### config.mk
export PLATFORM = asap7
export DESIGN_NAME = game_sequencer
export DESIGN_NICKNAME = d
export VERILOG_FILES = /design/src/rtl/game_pkg.sv /design/src/rtl/game_lfsr.sv /design/src/rtl/game_sequencer.sv
export SDC_FILE = /design/constraint.sdc
export NUM_CORES = 1
export LEC_CHECK = 0
export BUFFER_PORTS_ARGS = -buffer_cell BUFx2_ASAP7_75t_R
export CAP_MARGIN = 10
export CORE_UTILIZATION = 61
export CORNER = BC
export CTS_CLUSTER_SIZE = 40
export DETAILED_ROUTE_END_ITERATION = 7
export PLACE_DENSITY = 0.92
export SKIP_CTS_REPAIR_TIMING = 1
export SLEW_MARGIN = 20
export SYNTH_ARGS = -nofsm -noshare
export SYNTH_HDL_FRONTEND = slang
export SYNTH_SLANG_ARGS = --single-unit
### constraint.sdc
# times in ps, capacitances in fF
create_clock -name clk -period 369 [get_ports clk]
set_clock_uncertainty 20 [all_clocks]
set_input_delay 18.45 -clock clk [delete_from_list [all_inputs] [get_ports clk]]
set_output_delay 18.45 -clock clk [all_outputs]
set_load 5 [all_outputs]
### src/rtl/game_pkg.sv
// game_pkg: types and constants shared by the reaction-game sequencer and
// the LED/score stage.
//   state_t      : sequencer FSM states
//   led_idx_t    : 2-bit LED index (values 0..2 only)
//   LFSR_TAPS    : feedback mask for x^8+x^6+x^5+x^4+1 (bits 7,5,4,3)
//   DEF_*        : default timing / seed parameters
//   pick_idx()   : LFSR value -> LED index, never repeating the previous one
package game_pkg;

    typedef enum logic [1:0] {
        IDLE = 2'd0,
        LOAD = 2'd1,
        RUN  = 2'd2,
        FIN  = 2'd3
    } state_t;

    typedef logic [1:0] led_idx_t;

    localparam logic [7:0] LFSR_TAPS       = 8'b1011_1000;
    localparam int         DEF_STEP_CYCLES = 25_000_000;
    localparam int         DEF_ROUND_STEPS = 30;
    localparam logic [7:0] DEF_LFSR_SEED   = 8'hA5;

    // Candidate is the LFSR value mod 3; on a collision with the previous
    // target, step to the next index (mod 3) so targets always differ.
    function automatic led_idx_t pick_idx(input logic [7:0] v, input led_idx_t prev);
        led_idx_t cand;
        cand = 2'(v % 8'd3);
        if (cand == prev)
            cand = (cand == 2'd2) ? 2'd0 : cand + 2'd1;
        return cand;
    endfunction

endpackage

### src/rtl/game_lfsr.sv
// game_lfsr: 8-bit Fibonacci LFSR plus mod-3 / no-repeat target mapping.
// Ports:
//   clk      in  clock, rising edge
//   rst      in  synchronous active-high reset (LFSR <= LFSR_SEED)
//   advance  in  step the LFSR this cycle (tied high by the sequencer)
//   prev     in  previously issued target, used to avoid repeats
//   idx      out next target candidate, 0..2, differs from prev
module game_lfsr
    import game_pkg::*;
#(
    parameter logic [7:0] LFSR_SEED = DEF_LFSR_SEED
) (
    input  logic       clk,
    input  logic       rst,
    input  logic       advance,
    input  logic [1:0] prev,
    output logic [1:0] idx
);

    logic [7:0] lfsr;

    always_ff @(posedge clk) begin
        if (rst)
            lfsr <= LFSR_SEED;
        else if (lfsr == 8'd0)
            // Lock-up recovery: the all-zero state would never leave itself.
            lfsr <= LFSR_SEED;
        else if (advance)
            lfsr <= {lfsr[6:0], ^(lfsr & LFSR_TAPS)};
    end

    always_comb begin
        idx = pick_idx(lfsr, prev);
    end

endmodule

### src/rtl/game_sequencer.sv
// game_sequencer: round sequencer for the reaction game. A rising edge on go
// starts a round of ROUND_STEPS target changes spaced STEP_CYCLES apart; the
// round ends with a one-cycle done pulse unless aborted or reset.
// Ports:
//   clk         in   clock, rising edge
//   rst         in   synchronous active-high reset
//   go          in   player start request (level; only rising edges count)
//   abort       in   cancel the running round (level)
//   start       out  high exactly while a round is running
//   change      out  one-cycle pulse, new target on randNum
//   randNum     out  target LED index 0..2
//   steps_left  out  change pulses still to be issued this round
//   done        out  one-cycle pulse at normal round completion
module game_sequencer
    import game_pkg::*;
#(
    parameter int         STEP_CYCLES = DEF_STEP_CYCLES,
    parameter int         ROUND_STEPS = DEF_ROUND_STEPS,
    parameter logic [7:0] LFSR_SEED   = DEF_LFSR_SEED
) (
    input  logic       clk,
    input  logic       rst,
    input  logic       go,
    input  logic       abort,
    output logic       start,
    output logic       change,
    output logic [1:0] randNum,
    output logic [5:0] steps_left,
    output logic       done
);

    localparam int             CW         = (STEP_CYCLES > 1) ? $clog2(STEP_CYCLES) : 1;
    localparam logic [CW-1:0]  CNT_LAST   = CW'(STEP_CYCLES - 1);
    localparam logic [5:0]     STEPS_INIT = 6'(ROUND_STEPS);

    state_t        state, state_n;
    logic          go_q;
    logic          go_edge;
    logic [CW-1:0] cnt, cnt_n;
    logic          start_n, change_n, done_n;
    logic [1:0]    rand_n;
    logic [5:0]    steps_n;
    logic [1:0]    cand_idx;

    game_lfsr #(
        .LFSR_SEED (LFSR_SEED)
    ) u_lfsr (
        .clk     (clk),
        .rst     (rst),
        .advance (1'b1),
        .prev    (randNum),
        .idx     (cand_idx)
    );

    always_ff @(posedge clk) begin
        if (rst) begin
            state      <= IDLE;
            // go_q starts high so a go held through reset is not an edge.
            go_q       <= 1'b1;
            cnt        <= '0;
            start      <= 1'b0;
            change     <= 1'b0;
            done       <= 1'b0;
            randNum    <= 2'd0;
            steps_left <= 6'd0;
        end else begin
            state      <= state_n;
            go_q       <= go;
            cnt        <= cnt_n;
            start      <= start_n;
            change     <= change_n;
            done       <= done_n;
            randNum    <= rand_n;
            steps_left <= steps_n;
        end
    end

    // All outputs are registered, so this block computes the values they
    // take in the cycle after the current edge. The first change of a round
    // is therefore issued on the LOAD -> RUN edge.
    always_comb begin
        state_n  = state;
        cnt_n    = cnt;
        start_n  = 1'b0;
        change_n = 1'b0;
        done_n   = 1'b0;
        rand_n   = randNum;
        steps_n  = steps_left;
        go_edge  = go & ~go_q;

        case (state)
            IDLE: begin
                if (go_edge) begin
                    state_n = LOAD;
                    steps_n = STEPS_INIT;
                    cnt_n   = '0;
                end
            end
            LOAD: begin
                if (abort) begin
                    state_n = IDLE;
                end else begin
                    state_n  = RUN;
                    start_n  = 1'b1;
                    change_n = 1'b1;
                    rand_n   = cand_idx;
                    steps_n  = steps_left - 6'd1;
                    cnt_n    = '0;
                end
            end
            RUN: begin
                if (abort) begin
                    // Abort beats a coinciding final expiry: no done.
                    state_n = IDLE;
                end else if (cnt == CNT_LAST) begin
                    cnt_n = '0;
                    if (steps_left == 6'd0) begin
                        state_n = FIN;
                        done_n  = 1'b1;
                    end else begin
                        start_n  = 1'b1;
                        change_n = 1'b1;
                        rand_n   = cand_idx;
                        steps_n  = steps_left - 6'd1;
                    end
                end else begin
                    cnt_n   = cnt + CW'(1);
                    start_n = 1'b1;
                end
            end
            FIN: begin
                state_n = IDLE;
            end
            default: begin
                state_n = IDLE;
            end
        endcase
    end

endmodule

==> metrics.md, run 1 <==
| Metric | Value |
|---|---|
| Internal | 298.5 uW |
| Post-Syn Area | 38.45 sq um |
| Clock transition at path regs | 35 ps |
| Post-synthesis compound-gate area fraction | 17.94% |
| Die W | 9.939 um |
| Slew headroom | 76.60% |
| DRT Wirelength | 601 um |
| Number of global-route vias before repair | 2,338 |
| Max-cap violations | 0 |
| Count leader, synth | DFFHQNx1 |
| RSZ-0062 raised after global routing | no |
| Pin count of the biggest net entering global routing | 16 |
| Final min period | 299.2 ps |
| Diode count | 0 |
| Max VDD drop | 3.389 mV |
| Synth area leaders | DFFHQNx1, AND3x1, NAND2x1, OR3x1, XOR2x2 |
| Final hold vios | 0 |
| Worst Setup SP | state[1] |
| WL M4 | 46 um |
| Top FF cell, synth | DFFHQNx1 |
| Vias/cell | 6.989 |
| Slew @ Worst Pin | 74.88 ps |
| Min-delay src | rst |
| Dpl cells | 361 |
| Number of vias in the routed layout | 2,649 |
| Nature of the critical path endpoint | flip-flop |
| Worst-skew pair later-pin latency | 43 ps |
| Reg2reg end | cnt[18] |
| Final instance count without filler cells | 379 |
| Final setup fails | 0 |
| Die H | 9.939 um |
| Sw power | 118.2 uW |
| DR iter-0 viols | 82 |
| Crit path required time | 383 ps |
| Clock power frac | 30.5% |
| Comb power frac | 18.8% |
| Clock sinks | 47 |
| Clock tree buffer depth | 2 |
| H-Tree Level Count | 2 |
| DR WL M3 | 313 um |
| Die area | 98.78 sq um |
| Fraction of the mapped netlist area in adder cells | 0% |
| Post-synthesis xor/xnor area fraction | 7.129% |
| First-pass iteration count of the detailed router | 4 |
| Yosys reg bits | 47 |
| Post-synthesis cell type count | 36 |
| Crit-path max FO | 8 |
| Yosys warning total | 1 |
| Top Layer Used | M5 |
| Worst min-delay path class | in2reg |
| Hold Path End | u_lfsr.lfsr[0] |
| Cell taking the most area after synthesis | DFFHQNx1 |
| Total track usage | 7.433% |
| CP dominant cell by count | OR3x2 |
| Top-area cell type share of the netlist area | 35.65% |
| Initial Utilization | 62.28% |
| Worst EP arrival | 313 ps |
| Crit-path cells | OR3x2 > AO211x2 > OR3x2 > OR4x2 > OR3x2 > XOR2x2 > AND2x4 |
| Slew Limit Fails | 0 |
| Gate Count Post-Synth | 305 |
| CTS root buf | BUFx2 |
| Leak Pwr | 0.02595 uW |
| TNS Setup | 0 ps |
| Share of cells above drive strength 1 | 31.15% |
| Crit share post-route | 81.09% |
| Reg-to-reg setup timing slack | 70 ps |
| Crit start category | flip-flop |
| Largest family of logic cells by synthesized area | simple AND/OR/NAND/NOR gates |
| Pre-CTS setup slack | 74.20 ps |
| Register share of total power | 50.7% |
| Sw Ratio | 28.37% |
| Syn_area_per_cell | 0.1261 sq um |
| Synth async-reset ratio | 0% |
| Num CTS Buffers | 5 |
| WL M2 | 232 um |
| Remaining DRCs | 0 |
| Core footprint | 61.73 sq um |
| Global-route wire length before repair | 982 um |
| CP max stage cell | DFFHQNx1 |
| Crit Path Class | reg2reg |
| Final GP Congestion | 0.5230 |
| Synth top cells by count | DFFHQNx1, INVx1, AND3x1 |
| Worst Hold Depth | 5 |
| CTS tree | done |
| Layout area overhead | 8.268% |
| Post-synthesis simple-gate area fraction | 32.61% |
| Port bufs | 14 |
| Power Density | 10,010 mW/mm^2 |
| Worst r2r path cells | 7 |
| DP HPWL | 443.4 um |
| Post-Route Utilization | 67.43% |
| Register area share after synthesis | 35.65% |
| CP max stage delay | 62 ps |
| Final setup margin | 69.78 ps |
| Filler Cells Inserted | 289 |
| Max Freq | 3342 MHz |
| # IOs | 15 |
| Run status | completed |
| Post-layout nets | 324 |
| Worst r2r src | state[1] |
| # rows | 29 |
| Post-DR wirelength/cell | 1.586 um |
| DRT antenna net count | 0 |
| Global route overflow | 0 |
| Syn_nets | 309 |
## layout by cell type (no fill, tap or decap), drive strengths merged, types with 12 or more instances in the layout
cell,instances
AND2,14
INV,31
AND3,28
OR3,28
BUF,31
NAND2,25
OR4,12
DFFHQN,47
## area by class of cell
class	count	area (sq um)	area share [%]
flip-flops and latches	47	13.71	32.92
clock inverters	1	0.1166	0.2802
clock buffers	7	0.8748	2.102
multi-input cells	212	22.18	53.28
inverters	30	1.312	3.152
repair buffers	24	1.750	4.203
well taps	58	1.691	4.063
## registers in the layout, summed over array words and instances, names as in the netlist
name / flops
change: 1
cnt: 25
done: 1
start: 1
steps_left: 6
u_lfsr.lfsr: 8
go_q: 1
state: 2
randNum: 2
## worst max-delay path, delay by kind of cell (launching register included)
| kind | cells | cell delay, ps |
|---|---|---|
| AOI/OAI and AO/OA | 1 | 25 |
| xor gates and xnor gates | 1 | 25 |
| DFF | 1 | 62 |
| and+or+nand+nor | 5 | 155 |
## stage by stage
stage / hold WS (ps) / power, uW / area, sq um
2_1_floorplan: 2.496 / 289.7 / 38.45
3_3_place_gp: 16.14 / 293.4 / 39.91
3_5_place_dp: 16.29 / 294.3 / 39.91
4_1_cts: -32.28 / 414.5 / 40.90
5_1_grt: 3.035 / 425.6 / 41.63
6_report: 3.483 / 416.7 / 41.63
## power groups by stage
| stage | Sequential, uW | Clock, uW | Combinational [uW] |
|---|---|---|---|
| after global placement | 218 | 0 | 75.2 |
| after floorplan | 209 | 0 | 80.6 |
| after detailed placement | 218 | 0 | 76.0 |
| final | 211 | 127 | 78.5 |
| after global routing | 212 | 132 | 81.7 |
| after CTS | 211 | 127 | 76.2 |
## cells by family (layout without fill, tap and decap cells)
| family | count (synthesis) | in the layout |
|---|---|---|
| simple gates | 136 | 136 |
| compound gates | 59 | 59 |
| flops | 47 | 47 |
| buf+inv | 46 | 62 |
| xor+xnor | 17 | 17 |
## per-layer routing
layer	up-vias	global-route usage [%]
M1	1095	-
M2	1405	16.35
M3	135	15.59
M4	14	2.275
M5	0	1.682
M6	0	0
M7	-	0
## how the worst max path moves through the flow
| stage | end | slack [ps] | cells past startpoint |
|---|---|---|---|
| floorplan | cnt[18] | 88 | 8 |
| global placement | cnt[18] | 78 | 7 |
| detailed placement | cnt[22] | 74 | 7 |
| CTS | cnt[18] | 73 | 7 |
| global route | cnt[22] | 65 | 7 |
| finish | cnt[18] | 70 | 7 |
No activity file was read; power rests on OpenSTA's default activity.
==> run 2, diff against run 1 <==
==> constraint.sdc (replaced) <==
# times in ps, capacitances in fF
create_clock -name clk -period 290 [get_ports clk]
set_clock_uncertainty 20 [all_clocks]
set_input_delay 14.5 -clock clk [delete_from_list [all_inputs] [get_ports clk]]
set_output_delay 14.5 -clock clk [all_outputs]
set_load 5 [all_outputs]
==> metrics.md, run 2 (synthesis results as in run 1) <==
| Metric | Value |
|---|---|
| Post-layout nets | 340 (+4.9%) |
| Global-route wire length before repair | 1.072 mm (+9.2%) |
| Slew @ Worst Pin | 73.65 ps (-1.233 ps) |
| # rows | 29 (unchanged) |
| Die W | 9.939 um (unchanged) |
| Pin count of the biggest net entering global routing | 15 (-1) |
| CTS tree | done |
| Crit Path Class | reg2reg |
| Vias/cell | 6.972 (-0.25%) |
| Gr busiest metal | M2 |
| Sw Ratio | 26.83% (-1.5 points) |
| Die H | 9.939 um (unchanged) |
| H-Tree Level Count | 2 (unchanged) |
| DRT Wirelength | 667 um (+11%) |
| Final instance count without filler cells | 395 (+4.2%) |
| Share of cells above drive strength 1 | 34.42% (+3.3 points) |
| Number of vias in the routed layout | 2,754 (+4.0%) |
| DR WL M3 | 349 um (+12%) |
| Worst Setup SP | state[0] |
| Final hold vios | 0 (unchanged) |
| Clock sinks | 47 (unchanged) |
| Reg2reg end | cnt[18] |
| M2 Track Usage GR | 17.72% (+1.4 points) |
| Slew headroom | 76.98% (+0.39 points) |
| Hold Path End | start |
| M4 GRT Util | 2.026% (-0.25 points) |
| First-pass iteration count of the detailed router | 4 (unchanged) |
| Comb power frac | 20.1% (+1.3 points) |
| Die area | 98.78 sq um (unchanged) |
| Max VDD drop | 3.171 mV (-6.4%) |
| Worst EP arrival | 296 ps (-17 ps) |
| Filler Cells Inserted | 294 (+1.7%) |
| Final GP Congestion | 0.5320 (+1.7%) |
| M3 Use GR | 17.71% (+2.1 points) |
| Diode count | 0 (unchanged) |
| Layout area overhead | 12.17% |
| Sw power | 147.8 uW (+25%) |
| Worst r2r src | state[0] |
| Crit-path max FO | 6 (-2) |
| Top flop regs | cnt (25), u_lfsr.lfsr (8), steps_left (6) |
| Worst min-delay path class | in2reg |
| RSZ-0062 raised after global routing | no |
| Worst r2r path cells | 8 (+1) |
| Clock transition at path regs | 30 ps (-5 ps) |
| WL M2 | 243 um (+4.7%) |
| Biggest register | cnt |
| Core footprint | 61.73 sq um (unchanged) |
| Final setup fails | 0 (unchanged) |
| Remaining DRCs | 0 (unchanged) |
| Initial Utilization | 62.28% (unchanged) |
| Crit share post-route | 96.90% (+16 points) |
| Register share of total power | 47.8% (-2.9 points) |
| Post-DR wirelength/cell | 1.689 um (+6.5%) |
| CTS root buf | BUFx2 |
| Worst Hold Depth | 5 (unchanged) |
| Total track usage | 8.136% (+0.70 points) |
| Dpl cells | 376 (+4.2%) |
| Nature of the critical path endpoint | flip-flop |
| DRT antenna net count | 0 (unchanged) |
| Worst-skew pair later-pin latency | 42 ps (about the same) |
| Clock power frac | 32.0% (+1.5 points) |
| DP HPWL | 469.6 um (+5.9%) |
| Most frequent cells in the layout | DFFHQNx1, BUFx2, INVx1 |
| Slew Limit Fails | 0 (unchanged) |
| Port bufs | 14 (unchanged) |
| WL M4 | 63 um (+37%) |
| Max FFs per register | 25 (unchanged) |
| DR iter-0 viols | 28 (-66%) |
| Clock tree buffer depth | 2 (unchanged) |
| Reg-to-reg setup timing slack | 9 ps (-61 ps) |
| Most common library cell in the layout ignoring fill and taps | DFFHQNx1 |
| Max-cap violations | 0 (unchanged) |
| Global route overflow | 0 (unchanged) |
| Max Freq | 3559 MHz (+6.5%) |
| TNS Setup | 0 ps (unchanged) |
| Crit path required time | 305 ps (-78 ps) |
| Power Density | 12,780 mW/mm^2 (+28%) |
| Internal | 403.2 uW (+35%) |
| Number of global-route vias before repair | 2,511 (+7.4%) |
| # IOs | 15 (unchanged) |
| Final min period | 281.0 ps (-18.21 ps) |
| Num CTS Buffers | 5 (unchanged) |
| Run status | completed |
| Leak Pwr | 0.02783 uW (+7.2%) |
| Crit start category | flip-flop |
| Min-delay src | abort |
## run 2: through the flow
stage	hold WS [ps]	setup slack [ps]	power, uW	util, %	area, sq um
floorplan	-1.454	9.386	368.6	-	38.45
global placement	12.39	11.16	378.1	66.77	41.22
detailed placement	12.43	7.817	379.3	66.77	41.22
CTS	-34.61	8.671	548.7	68.56	42.33
global route	0.7315	1.234	563.3	69.86	43.13
finish	2.739	8.986	551.0	69.86	43.13
## run 2: worst max-delay path by stage
| stage | cells after the start | endpoint |
|---|---|---|
| after floorplan | 8 | cnt[18] |
| after global placement | 8 | cnt[18] |
| after detailed placement | 8 | cnt[18] |
| after CTS | 8 | cnt[18] |
| after global routing | 8 | cnt[18] |
| final | 8 | cnt[18] |
## run 2: power groups by stage
stage / sequential, uW / combinational [uW] / clock [uW]
floorplan: 266 / 103 / 0
global route: 264 / 115 / 184
detailed placement: 272 / 107 / 0
finish: 264 / 111 / 176
global placement: 272 / 106 / 0
CTS: 263 / 107 / 178
## run 2: layer usage
layer | share of wire [%] | vias to the layer above
M1 | - | 1128
M2 | 36 | 1453
M3 | 52 | 159
M4 | 9.4 | 14
M5 | 1.5 | 0
M6 | 0 | 0
M7 | 0 | -
## run 2: worst max-delay path, stage by stage, from the launching register on
cell,delay (ps)
DFFHQNx1,54
INVx1,9
OR3x2,32
AO211x2,20
OR3x2,30
OR4x2,41
OR3x2,28
XOR2x2,25
AND2x4,13
## run 2: final cells by class
| cell class | count | area (sq um) | area share [%] |
|---|---|---|---|
| Multi-Input combinational cell | 212 | 22.18 | 51.42 |
| Tap cell | 58 | 1.691 | 3.922 |
| Inverter | 30 | 1.312 | 3.043 |
| Sequential cell | 47 | 13.71 | 31.78 |
| Timing Repair Buffer | 40 | 3.135 | 7.268 |
| Clock buffer | 8 | 1.108 | 2.569 |
==> run 3, diff against run 2 <==
--- a/config.mk
+++ b/config.mk
@@ -5,6 +5,7 @@
 export SDC_FILE = /design/constraint.sdc
 export NUM_CORES = 1
 export LEC_CHECK = 0
+export ABC_AREA = 1
 export BUFFER_PORTS_ARGS = -buffer_cell BUFx2_ASAP7_75t_R
 export CAP_MARGIN = 10
 export CORE_UTILIZATION = 61
@@ -12,7 +13,6 @@
 export CTS_CLUSTER_SIZE = 40
 export DETAILED_ROUTE_END_ITERATION = 7
 export PLACE_DENSITY = 0.92
-export SKIP_CTS_REPAIR_TIMING = 1
 export SLEW_MARGIN = 20
 export SYNTH_ARGS = -nofsm -noshare
 export SYNTH_HDL_FRONTEND = slang
==> metrics.md, run 3 <==
| Metric | Value |
|---|---|
| Run status | finished, violations left |
| Violated checks | setup timing |
| Count leader, synth | INVx1 |
| Synth area leaders | DFFHQNx1, NAND2x1, AND3x1, INVx1, OAI21x1 |
| Final setup margin | -2.503 ps (-11.49 ps) |
| Final min period | 292.5 ps (+11.49 ps) |
| Port bufs | 14 (unchanged) |
| RSZ-0062 raised after global routing | yes |
| Global route overflow | 0 (unchanged) |
| DRT antenna net count | 0 (unchanged) |
| CTS root buf | BUFx2 |
| Dpl cells | 428 (+14%) |
| Top-area cell type share of the netlist area | 32.94% (-2.7 points) |
| Crit Path Class | reg2reg |
| CTS tree | done |
| Filler Cells Inserted | 294 (unchanged) |
| TNS Setup | -2.889 ps (-2.889 ps) |
| Post-DR wirelength/cell | 1.401 um (-17%) |
| CP dominant cell by count | AOI21x1 |
| Worst EP arrival | 304 ps (+8 ps) |
| # IOs | 15 (unchanged) |
| Cell taking the most area after synthesis | DFFHQNx1 |
| Diode count | 0 (unchanged) |
| Final setup fails | 2 (+2) |
| Max FFs per register | 25 (unchanged) |
| Power Density | 12,480 mW/mm^2 (-2.3%) |
| Post-synthesis cell type count | 34 (-5.6%) |
| Max-cap violations | 0 (unchanged) |
| Post-Syn Area | 41.61 sq um (+8.2%) |
| Slew @ Worst Pin | 69.33 ps (-4.321 ps) |
| Layout area overhead | 12.26% (about the same) |
| Worst min-delay path class | in2reg |
| # rows | 30 (+3.4%) |
| Clock tree buffer depth | 2 (unchanged) |
| Biggest register | cnt |
| Clock sinks | 47 (unchanged) |
| Gate Count Post-Synth | 350 (+15%) |
| Most common library cell in the layout ignoring fill and taps | INVx1 |
| Yosys warning total | 1 (unchanged) |
| Cell Area, Placed | 44.66 sq um (+8.3%) |
| Top FF cell, synth | DFFHQNx1 |
| Initial Utilization | 62.59% (+0.31 points) |
| First-pass iteration count of the detailed router | 4 (unchanged) |
| Max Freq | 3419 MHz (-3.9%) |
| Synth top cells by count | INVx1, DFFHQNx1, NAND2x1 |
| DR iter-0 viols | 87 (+210%) |
| Crit-path cells | BUFx6f > INVx5 > OAI21x1 > AOI21x1 > AOI21x1 > INVx1 > NAND2x2 > NAND2x2 > INVx3 > OAI21x1 > NOR2x2 > AOI21x1 > NOR2x2 > NOR3x1 > OAI21x1 > NAND2x1 > AOI21x1 |
| Most frequent cells in the layout | INVx1, DFFHQNx1, NAND2x1 |
| Die W | 10.26 um (+3.2%) |
| Post-layout nets | 395 (+16%) |
| Post-Route Utilization | 70.26% (+0.40 points) |
| Top Family by Delay on Critical Path | compound AO/OA/AOI/OAI gates |
| Crit-path max FO | 5 (-1) |
| DRT Wirelength | 632 um (-5.2%) |
| Register area share after synthesis | 32.94% (-2.7 points) |
| Final GP Congestion | 0.5286 (-0.64%) |
| Yosys reg bits | 47 (unchanged) |
| Synth async-reset ratio | 0% (unchanged) |
| Pin count of the biggest net entering global routing | 16 (+1) |
| CP max stage delay | 43 ps (-12 ps) |
| WHS | 3.257 ps (+0.5171 ps) |
| Crit path required time | 302 ps (-4 ps) |
| Vias/cell | 6.388 (-8.4%) |
| H-Tree Level Count | 2 (unchanged) |
| Nature of the critical path endpoint | flip-flop |
| Crit share post-route | 100.9% (+4.0 points) |
| Worst-skew pair later-pin latency | 40 ps (-3 ps) |
| Leak Pwr | 0.02910 uW (+4.6%) |
| Remaining DRCs | 0 (unchanged) |
| Syn_nets | 354 (+15%) |
| Crit start category | flip-flop |
| Number of global-route vias before repair | 2,690 (+7.1%) |
| Die H | 10.26 um (+3.2%) |
| DP HPWL | 484.3 um (+3.1%) |
| Die area | 105.2 sq um (+6.5%) |
| Finished Cell Area | 46.71 sq um (+8.3%) |
| Top flop regs | cnt (25), u_lfsr.lfsr (8), steps_left (6) |
| Number of vias in the routed layout | 2,881 (+4.6%) |
| Slew Limit Fails | 0 (unchanged) |
| Syn_area_per_cell | 0.1189 sq um (-5.7%) |
| Final instance count without filler cells | 451 (+14%) |
| Total track usage | 8.040% (-0.096 points) |
| Max VDD drop | 3.684 mV (+16%) |
| Final hold vios | 0 (unchanged) |
| Slew headroom | 78.33% (+1.4 points) |
| Global-route wire length before repair | 1.118 mm (+4.3%) |
| Num CTS Buffers | 5 (unchanged) |
| Share of cells above drive strength 1 | 29.16% (-5.3 points) |
| CP bufs+invs | 4 (+3) |
| Core footprint | 66.48 sq um (+7.7%) |
| Clock transition at path regs | 29 ps (about the same) |
| CP max stage cell | DFFHQNx1 |
[run 3: routing by layer]
metal | vias to the layer above | global-route usage, % | routed length, um
M5 | 0 | 1.450 | 6
M2 | 1530 | 17.73 | 242
M3 | 137 | 17.60 | 334
M1 | 1207 | - | -
M7 | - | 0 | 0
M6 | 0 | 0 | 0
M4 | 7 | 1.831 | 48
[run 3: kinds of logic (layout without fill, tap and decap cells)]
| family | count (synthesis) | count (layout) | share of synthesized area, % |
|---|---|---|---|
| flip-flops | 47 | 47 | 32.94 |
| AND/OR/NAND/NOR | 149 | 149 | 35.32 |
| adder cells (fa/ha/maj) | 1 | 1 | 0.3153 |
| AO/OA/AOI/OAI | 71 | 71 | 19.10 |
| XOR/XNOR | 5 | 5 | 1.962 |
| buffers and inverters | 77 | 118 | 10.37 |
[run 3: final cells by class]
type                    count  area (sq um)  area share (%)
inverters                  66         3.120           6.679
well taps                  60         1.750           3.745
repair buffers             45         3.820           8.177
multi-input cells         226         23.59           50.50
flip-flops and latches     47         13.72           29.37
clock buffers               7        0.7144           1.529
[run 3: final timing paths]
check	startpoint	endpoint	slack, ps	cells after the start
worst max register to register	u_lfsr.lfsr[6]	randNum[0]	-3	17
worst min-delay path	go	state[0]	3	5
worst min register to register	cnt[2]	cnt[2]	26	2
worst max-delay path	u_lfsr.lfsr[6]	randNum[0]	-3	17
[run 3: timing repair]
item | in CTS | in global routing
resized for setup | 2 | 0
setup endpoints to repair | 2 | 6
pin swaps | 7 | 3
setup buffers | 5 | 1
gates cloned | 0 | 0
hold buffers | 10 | 0
hold endpoints to repair | 10 | 0
[run 3: where the power goes]
group	switching (uW)	leakage (uW)	internal (uW)
Clock	75.8	0.000533	55.2
Combinational	112	0.0209	73.6
Sequential	11.4	0.00763	255
Total	199	0.0291	384
[run 3: tightest hold or removal path, cell delays in order]
cell	delay, ps
BUFx2	10
BUFx2	13
BUFx2	14
AO21x1	13
AND3x1	11
[run 3: stage by stage]
stage | setup slack [ps] | total power, uW
6_report | -2.503 | 582.9
3_3_place_gp | 2.146 | 449.8
2_1_floorplan | 5.856 | 431.0
4_1_cts | -1.517 | 582.3
5_1_grt | -13.27 | 599.3
3_5_place_dp | -7.000 | 452.5
